$ cat config.mk
export PLATFORM = asap7
export DESIGN_NAME = alu_share_arbiter_flat
export DESIGN_NICKNAME = d
export VERILOG_FILES = /design/src/rtl/alu_share_arbiter_if.sv /design/src/rtl/alu_share_arbiter.sv /design/src/flat_wrapper.sv
export SDC_FILE = /design/constraint.sdc
export NUM_CORES = 1
export LEC_CHECK = 0
export BUFFER_PORTS_ARGS = -buffer_cell BUFx4_ASAP7_75t_R
export CAP_MARGIN = 15
export CORE_UTILIZATION = 35
export CORNER = BC
export CTS_BUF_LIST = BUFx8_ASAP7_75t_R BUFx16f_ASAP7_75t_R
export CTS_CLUSTER_DIAMETER = 40
export DETAILED_ROUTE_END_ITERATION = 10
export PLACE_DENSITY = 0.62
export SYNTH_ARGS = -nofsm -noshare
export SYNTH_HDL_FRONTEND = slang
export SYNTH_SLANG_ARGS = --single-unit
$ cat constraint.sdc
# times in ps, capacitances in fF
create_clock -name clk -period 520 [get_ports clk]
set_clock_uncertainty 15 [all_clocks]
set_input_delay 104 -clock clk [delete_from_list [all_inputs] [get_ports clk]]
set_output_delay 104 -clock clk [all_outputs]
set_load 2 [all_outputs]
$ cat src/rtl/alu_share_arbiter_if.sv
// Requester-side request/response bundle for the shared-ALU arbiter (two requesters, bit i = requester i).
// The master drives requests and consumes responses; the slave arbitrates and answers.
interface alu_share_arbiter_if #(
  parameter int WIDTH = 64
);
  logic [1:0]       req_valid;
  logic [1:0]       req_ready;
  logic [2:0]       req_op0;
  logic [2:0]       req_op1;
  logic [WIDTH-1:0] req_a0;
  logic [WIDTH-1:0] req_a1;
  logic [WIDTH-1:0] req_b0;
  logic [WIDTH-1:0] req_b1;
  logic [1:0]       req_setf;
  logic [1:0]       resp_valid;
  logic [1:0]       resp_ready;
  logic [WIDTH-1:0] resp_result;
  logic             resp_err;

  modport master (
    output req_valid, req_op0, req_op1, req_a0, req_a1, req_b0, req_b1, req_setf, resp_ready,
    input  req_ready, resp_valid, resp_result, resp_err
  );

  modport slave (
    input  req_valid, req_op0, req_op1, req_a0, req_a1, req_b0, req_b1, req_setf, resp_ready,
    output req_ready, resp_valid, resp_result, resp_err
  );
endinterface

$ cat src/rtl/alu_share_arbiter.sv
// Round-robin share of one ALU between EX stage (0) and branch helper (1); owns NZVC. Stats: ALU_SHARE_ARBITER_STATS_EN.
// Accept->resp_valid is ALU_LAT+1 cycles (1 for illegal ops); one op in flight, response held until resp_ready.
module alu_share_arbiter #(
  parameter int WIDTH   = 64,
  parameter int ALU_LAT = 1
) (
  input  logic                clk,
  input  logic                reset_n,
  alu_share_arbiter_if.slave  rq,
  output logic [2:0]          alu_cntrl,
  output logic [WIDTH-1:0]    alu_a,
  output logic [WIDTH-1:0]    alu_b,
  input  logic [WIDTH-1:0]    alu_result,
  input  logic                alu_negative,
  input  logic                alu_zero,
  input  logic                alu_overflow,
  input  logic                alu_carry_out,
  output logic [3:0]          flags,
  output logic                busy
`ifdef ALU_SHARE_ARBITER_STATS_EN
  ,
  output logic [15:0]         grant_cnt0,
  output logic [15:0]         grant_cnt1,
  output logic [7:0]          illegal_cnt
`endif
);

  typedef enum logic [1:0] {IDLE, EXEC, RESP} state_t;

  typedef struct packed {
    logic [2:0]       op;
    logic [WIDTH-1:0] a;
    logic [WIDTH-1:0] b;
    logic             setf;
  } req_t;

  localparam logic [3:0] CNT_LOAD = 4'(ALU_LAT - 1);

  state_t     state;
  state_t     state_nxt;
  req_t       sel;
  logic       grant;
  logic       accept;
  logic       illegal;
  logic       gnt_q;
  logic       rr_ptr;
  logic       setf_q;
  logic [3:0] cnt;
  logic [1:0] req_ready_c;

  // Arbitration and next state; req_ready is combinational so acceptance is same-cycle.
  always_comb begin
    state_nxt   = state;
    accept      = 1'b0;
    req_ready_c = 2'b00;
    grant       = rr_ptr;
    if (rq.req_valid != 2'b11) begin
      grant = rq.req_valid[1];
    end
    sel.op   = grant ? rq.req_op1     : rq.req_op0;
    sel.a    = grant ? rq.req_a1      : rq.req_a0;
    sel.b    = grant ? rq.req_b1      : rq.req_b0;
    sel.setf = grant ? rq.req_setf[1] : rq.req_setf[0];
    illegal  = (sel.op == 3'b001) || (sel.op == 3'b111);
    case (state)
      IDLE: begin
        if (reset_n && (rq.req_valid != 2'b00)) begin
          accept      = 1'b1;
          req_ready_c = grant ? 2'b10 : 2'b01;
          state_nxt   = illegal ? RESP : EXEC;
        end
      end
      EXEC: begin
        if (cnt == 4'd0) begin
          state_nxt = RESP;
        end
      end
      RESP: begin
        if (rq.resp_ready[gnt_q]) begin
          state_nxt = IDLE;
        end
      end
      default: state_nxt = IDLE;
    endcase
  end

  always_ff @(posedge clk or negedge reset_n) begin
    if (!reset_n) begin
      state <= IDLE;
    end else begin
      state <= state_nxt;
    end
  end

  // ALU operands are only loaded for legal ops, so an illegal op leaves the ALU inputs untouched.
  always_ff @(posedge clk or negedge reset_n) begin
    if (!reset_n) begin
      gnt_q          <= 1'b0;
      rr_ptr         <= 1'b0;
      setf_q         <= 1'b0;
      cnt            <= 4'd0;
      alu_cntrl      <= 3'b000;
      alu_a          <= '0;
      alu_b          <= '0;
      rq.resp_result <= '0;
      rq.resp_err    <= 1'b0;
      flags          <= 4'b0000;
    end else begin
      if (accept) begin
        gnt_q  <= grant;
        rr_ptr <= ~grant;
        setf_q <= sel.setf;
        cnt    <= CNT_LOAD;
        if (illegal) begin
          rq.resp_result <= '0;
          rq.resp_err    <= 1'b1;
        end else begin
          alu_cntrl <= sel.op;
          alu_a     <= sel.a;
          alu_b     <= sel.b;
        end
      end
      if (state == EXEC) begin
        if (cnt == 4'd0) begin
          rq.resp_result <= alu_result;
          rq.resp_err    <= 1'b0;
          if (setf_q) begin
            flags <= {alu_negative, alu_zero, alu_overflow, alu_carry_out};
          end
        end else begin
          cnt <= cnt - 4'd1;
        end
      end
    end
  end

  assign rq.req_ready  = req_ready_c;
  assign rq.resp_valid = (state == RESP) ? (gnt_q ? 2'b10 : 2'b01) : 2'b00;
  assign busy          = (state != IDLE);

`ifdef ALU_SHARE_ARBITER_STATS_EN
  // Illegal ops always produce an error response, so they are counted at acceptance.
  always_ff @(posedge clk or negedge reset_n) begin
    if (!reset_n) begin
      grant_cnt0  <= 16'd0;
      grant_cnt1  <= 16'd0;
      illegal_cnt <= 8'd0;
    end else if (accept) begin
      if (!grant && (grant_cnt0 != 16'hFFFF)) begin
        grant_cnt0 <= grant_cnt0 + 16'd1;
      end
      if (grant && (grant_cnt1 != 16'hFFFF)) begin
        grant_cnt1 <= grant_cnt1 + 16'd1;
      end
      if (illegal && (illegal_cnt != 8'hFF)) begin
        illegal_cnt <= illegal_cnt + 8'd1;
      end
    end
  end
`endif

endmodule

$ cat src/flat_wrapper.sv
// flat-port wrapper written by rule: the top's interface ports become plain ports
module alu_share_arbiter_flat 
#(
  parameter int WIDTH   = 64,
  parameter int ALU_LAT = 1
)
  (clk, reset_n, alu_cntrl, alu_a, alu_b, alu_result, alu_negative, alu_zero, alu_overflow, alu_carry_out, flags, busy, rq_req_valid, rq_req_op0, rq_req_op1, rq_req_a0, rq_req_a1, rq_req_b0, rq_req_b1, rq_req_setf, rq_resp_ready, rq_req_ready, rq_resp_valid, rq_resp_result, rq_resp_err);
  alu_share_arbiter_if #(.WIDTH(WIDTH)) rq_i ();
  input  logic clk;
  input  logic reset_n;
  output logic [2:0] alu_cntrl;
  output logic [WIDTH-1:0] alu_a;
  output logic [WIDTH-1:0] alu_b;
  input  logic [WIDTH-1:0] alu_result;
  input  logic alu_negative;
  input  logic alu_zero;
  input  logic alu_overflow;
  input  logic alu_carry_out;
  output logic [3:0] flags;
  output logic busy;
  input wire logic [$bits(rq_i.req_valid)-1:0] rq_req_valid;
  input wire logic [$bits(rq_i.req_op0)-1:0] rq_req_op0;
  input wire logic [$bits(rq_i.req_op1)-1:0] rq_req_op1;
  input wire logic [$bits(rq_i.req_a0)-1:0] rq_req_a0;
  input wire logic [$bits(rq_i.req_a1)-1:0] rq_req_a1;
  input wire logic [$bits(rq_i.req_b0)-1:0] rq_req_b0;
  input wire logic [$bits(rq_i.req_b1)-1:0] rq_req_b1;
  input wire logic [$bits(rq_i.req_setf)-1:0] rq_req_setf;
  input wire logic [$bits(rq_i.resp_ready)-1:0] rq_resp_ready;
  output wire logic [$bits(rq_i.req_ready)-1:0] rq_req_ready;
  output wire logic [$bits(rq_i.resp_valid)-1:0] rq_resp_valid;
  output wire logic [$bits(rq_i.resp_result)-1:0] rq_resp_result;
  output wire logic [$bits(rq_i.resp_err)-1:0] rq_resp_err;
  assign rq_i.req_valid = rq_req_valid;
  assign rq_i.req_op0 = rq_req_op0;
  assign rq_i.req_op1 = rq_req_op1;
  assign rq_i.req_a0 = rq_req_a0;
  assign rq_i.req_a1 = rq_req_a1;
  assign rq_i.req_b0 = rq_req_b0;
  assign rq_i.req_b1 = rq_req_b1;
  assign rq_i.req_setf = rq_req_setf;
  assign rq_i.resp_ready = rq_resp_ready;
  assign rq_req_ready = rq_i.req_ready;
  assign rq_resp_valid = rq_i.resp_valid;
  assign rq_resp_result = rq_i.resp_result;
  assign rq_resp_err = rq_i.resp_err;
  alu_share_arbiter #(.WIDTH(WIDTH), .ALU_LAT(ALU_LAT)) u_core (.clk(clk), .reset_n(reset_n), .rq(rq_i), .alu_cntrl(alu_cntrl), .alu_a(alu_a), .alu_b(alu_b), .alu_result(alu_result), .alu_negative(alu_negative), .alu_zero(alu_zero), .alu_overflow(alu_overflow), .alu_carry_out(alu_carry_out), .flags(flags), .busy(busy));
endmodule
==> impl_metrics.py <==
metrics = {
    "run_status": {
        "status": "finished clean",
    },
    "layout": {
        "seqCellArea_um2": 79.2,
        "final_cell_mix": "BUFx4 (542), DFFASRHQNx1 (209), TIEHIx1 (209), INVx1 (208), AND2x2 (140)",
        "multi_input_area_um2": 62.8,
        "fin_nets": 2179,
        "area_growth_pct": 42.3,
        "layout_commonest_cell": "BUFx4",
        "final_area_um2": 227,
        "fin_util_pct": 50.6,
        "n_fill_cell": 2446,
        "drive_gt1_share_pct": 46.5,
        "antenna_cells": 0,
    },
    "timing": {
        "clock.fmax_mhz": 2510,
        "hold_viol": 0,
        "rsz0062_at_grt": "no",
        "tightest_slew_ps": 223,
        "post-route-min-period_ps": 398,
        "final-setup-viol-count": 0,
        "drv_slew": 0,
        "hold_ws_ps": 26.4,
        "tns_ps": 0,
        "period_share_pct": 76.5,
        "setup_ws_ps": 122,
        "relSlewSlack_pct": 30.2,
    },
    "global_routing": {
        "grt_overflow_total": 0,
        "grt_max_degree": 134,
        "grt_usage_pct": 11.0,
        "grt_pass1_vias": 13161,
        "grt_pass1_wl_um": 7580,
    },
    "worst_setup_path": {
        "cp-end-kind": "output port",
        "cp.required_ps": 401,
        "arrival_ps": 279,
        "worstSetupPathType": "register to output port",
        "crit_fanout": 133,
        "startpoint_type": "register",
    },
    "clock_tree": {
        "tritoncts": "built",
        "cts_buffers": 14,
        "ctsLongestPathBuffers": 3,
        "root_buffer": "BUFx8",
        "clock-sinks": 209,
        "clock_latency_ps": 64,
        "cts_resized": 0,
        "cts-htree-levels": 1,
        "cts_setup_buffers": 0,
        "ctsHoldBuffers": 0,
        "path_clk_slew_ps": 17,
    },
    "placed_design": {
        "place_ws_ps": 120,
        "port_buffers": 542,
        "hpwl_um": 3680,
        "placed_area_um2": 222,
        "gp_congestion": 0.563,
    },
    "synth": {
        "synth-warning-count": 1,
        "syn_avg_cell_area_um2": 0.137,
        "netlist_instances": 1169,
        "yosysSeqAreaShare_pct": 49.6,
        "netlist_area_um2": 160,
        "ys_ff_latch": 209,
        "yosysUniqueCellTypes": 25,
    },
    "floorplan": {
        "die_w_um": 23.4,
        "num_rows": 78,
        "fp.coreArea_um2": 449,
        "initial_core_util_pct": 35.5,
        "design.die.area_um2": 546,
        "fp.dieH_um": 23.4,
        "io_pins": 543,
    },
    "pwr": {
        "p_per_area_nw_per_um2": 15100,
        "ir_drop_uv": 7280,
        "p_leak_nw": 125,
    },
    "drt": {
        "viasPerCell": 6.96,
        "drt_first_iter_violations": 324,
        "num_vias": 13946,
        "ant_nets": 0,
        "routed_wl_um": 5150,
        "wl_per_cell_um": 2.57,
        "drt_first_pass_iters": 4,
        "drc": 0,
    },
    "min_path": {
        "hp-class": "primary input to async pin",
    },
    "job": {
        "max-cap-violations": 0,
    },
}
[path summary, 6_finish.rpt]
kind | startpoint | endpoint | slack [ps] | cells after the start
setup / recovery | u_core.rr_ptr | rq_req_ready[0] | 122 | 5
hold / removal | reset_n | u_core.alu_a[58] | 26 | 1
setup reg to reg | u_core.rr_ptr | u_core.alu_b[8] | 161 | 6
hold reg to reg | u_core.cnt[3] | u_core.cnt[3] | 28 | 1
max in group asynchronous | reset_n | u_core.rq.resp_result[39] | 313 | 3
min in group clk | u_core.cnt[3] | u_core.cnt[3] | 28 | 1
[cell families after synthesis]
kind of cell,after synthesis,synth area share (%)
buffers and inverters,315,11.1
AOI/OAI and AO/OA,217,14.5
DFF,209,49.6
and+or+nand+nor,425,24.6
xor gates and xnor gates,2,0.201
other,1,0.0274
[cell type report]
class	instances	share of cell area (%)
clock buffers	16	2.00
clock inverters	6	0.308
inverters	206	3.97
multi-input cells	644	27.6
flip-flops and latches	209	34.9
well taps	156	2.00
tie cells	209	4.02
repair buffers	557	25.2
[per-layer routing]
metal  up-vias  wire length, µm  GRT usage [%]
M1        5083                -              -
M2        7381             1670           23.1
M3        1134             2240           20.4
M4         348              777           5.83
M5           0              467           5.36
M6           0                0              0
M7           -                0              0
[through the flow]
stage	cells	power (W)
after floorplan	1377	0.00222
after global placement	1980	0.00297
after detailed placement	1980	0.00297
after CTS	2002	0.00345
after global routing	2003	0.00355
final	2003	0.00343
[power by group]
part | internal, W | switching, W
logic | 0.000999 | 0.000799
clock network | 0.000252 | 0.000229
registers | 0.00106 | 0.0000963
[Yosys cell counts]
| cell | count | area (µm²) |
|---|---|---|
| AND2x2 | 140 | 12.2 |
| AND3x1 | 137 | 12.0 |
| AND4x1 | 2 | 0.204 |
| AO21x1 | 13 | 1.14 |
| AO32x1 | 65 | 7.58 |
| AOI211x1 | 1 | 0.175 |
| AOI21x1 | 2 | 0.233 |
| BUFx2 | 82 | 5.98 |
| BUFx3 | 16 | 1.40 |
| BUFx4f | 9 | 1.05 |
| BUFx6f | 2 | 0.292 |
| DFFASRHQNx1 | 209 | 79.2 |
| INVx1 | 206 | 9.01 |
| NAND2x1 | 5 | 0.437 |
| NAND2x2 | 2 | 0.292 |
| NOR2x1 | 6 | 0.525 |
| NOR2x2 | 1 | 0.146 |
| OA211x2 | 1 | 0.117 |
| OA21x2 | 133 | 13.6 |
| OA22x2 | 1 | 0.146 |
| OAI21x1 | 1 | 0.117 |
| OR3x1 | 2 | 0.175 |
| OR4x1 | 130 | 13.3 |
| TIEHIx1 | 1 | 0.0437 |
| XNOR2x2 | 2 | 0.321 |
[critical path, stage by stage, from the launching register on]
cell         delay (ps)
DFFASRHQNx1          51
NAND2x2              41
NAND2x2              13
BUFx6f               39
AND2x2               35
BUFx4                20
[state kept, by name, indices dropped and copies added (netlist names)]
register / count
u_core.alu_a: 64
u_core.alu_b: 64
u_core.rq.resp_result: 64
u_core.cnt: 4
u_core.flags: 4
u_core.alu_cntrl: 3
u_core.state: 2
u_core.gnt_q: 1
u_core.rq.resp_err: 1
u_core.rr_ptr: 1
u_core.setf_q: 1
Power figures use the tool's default switching activity.
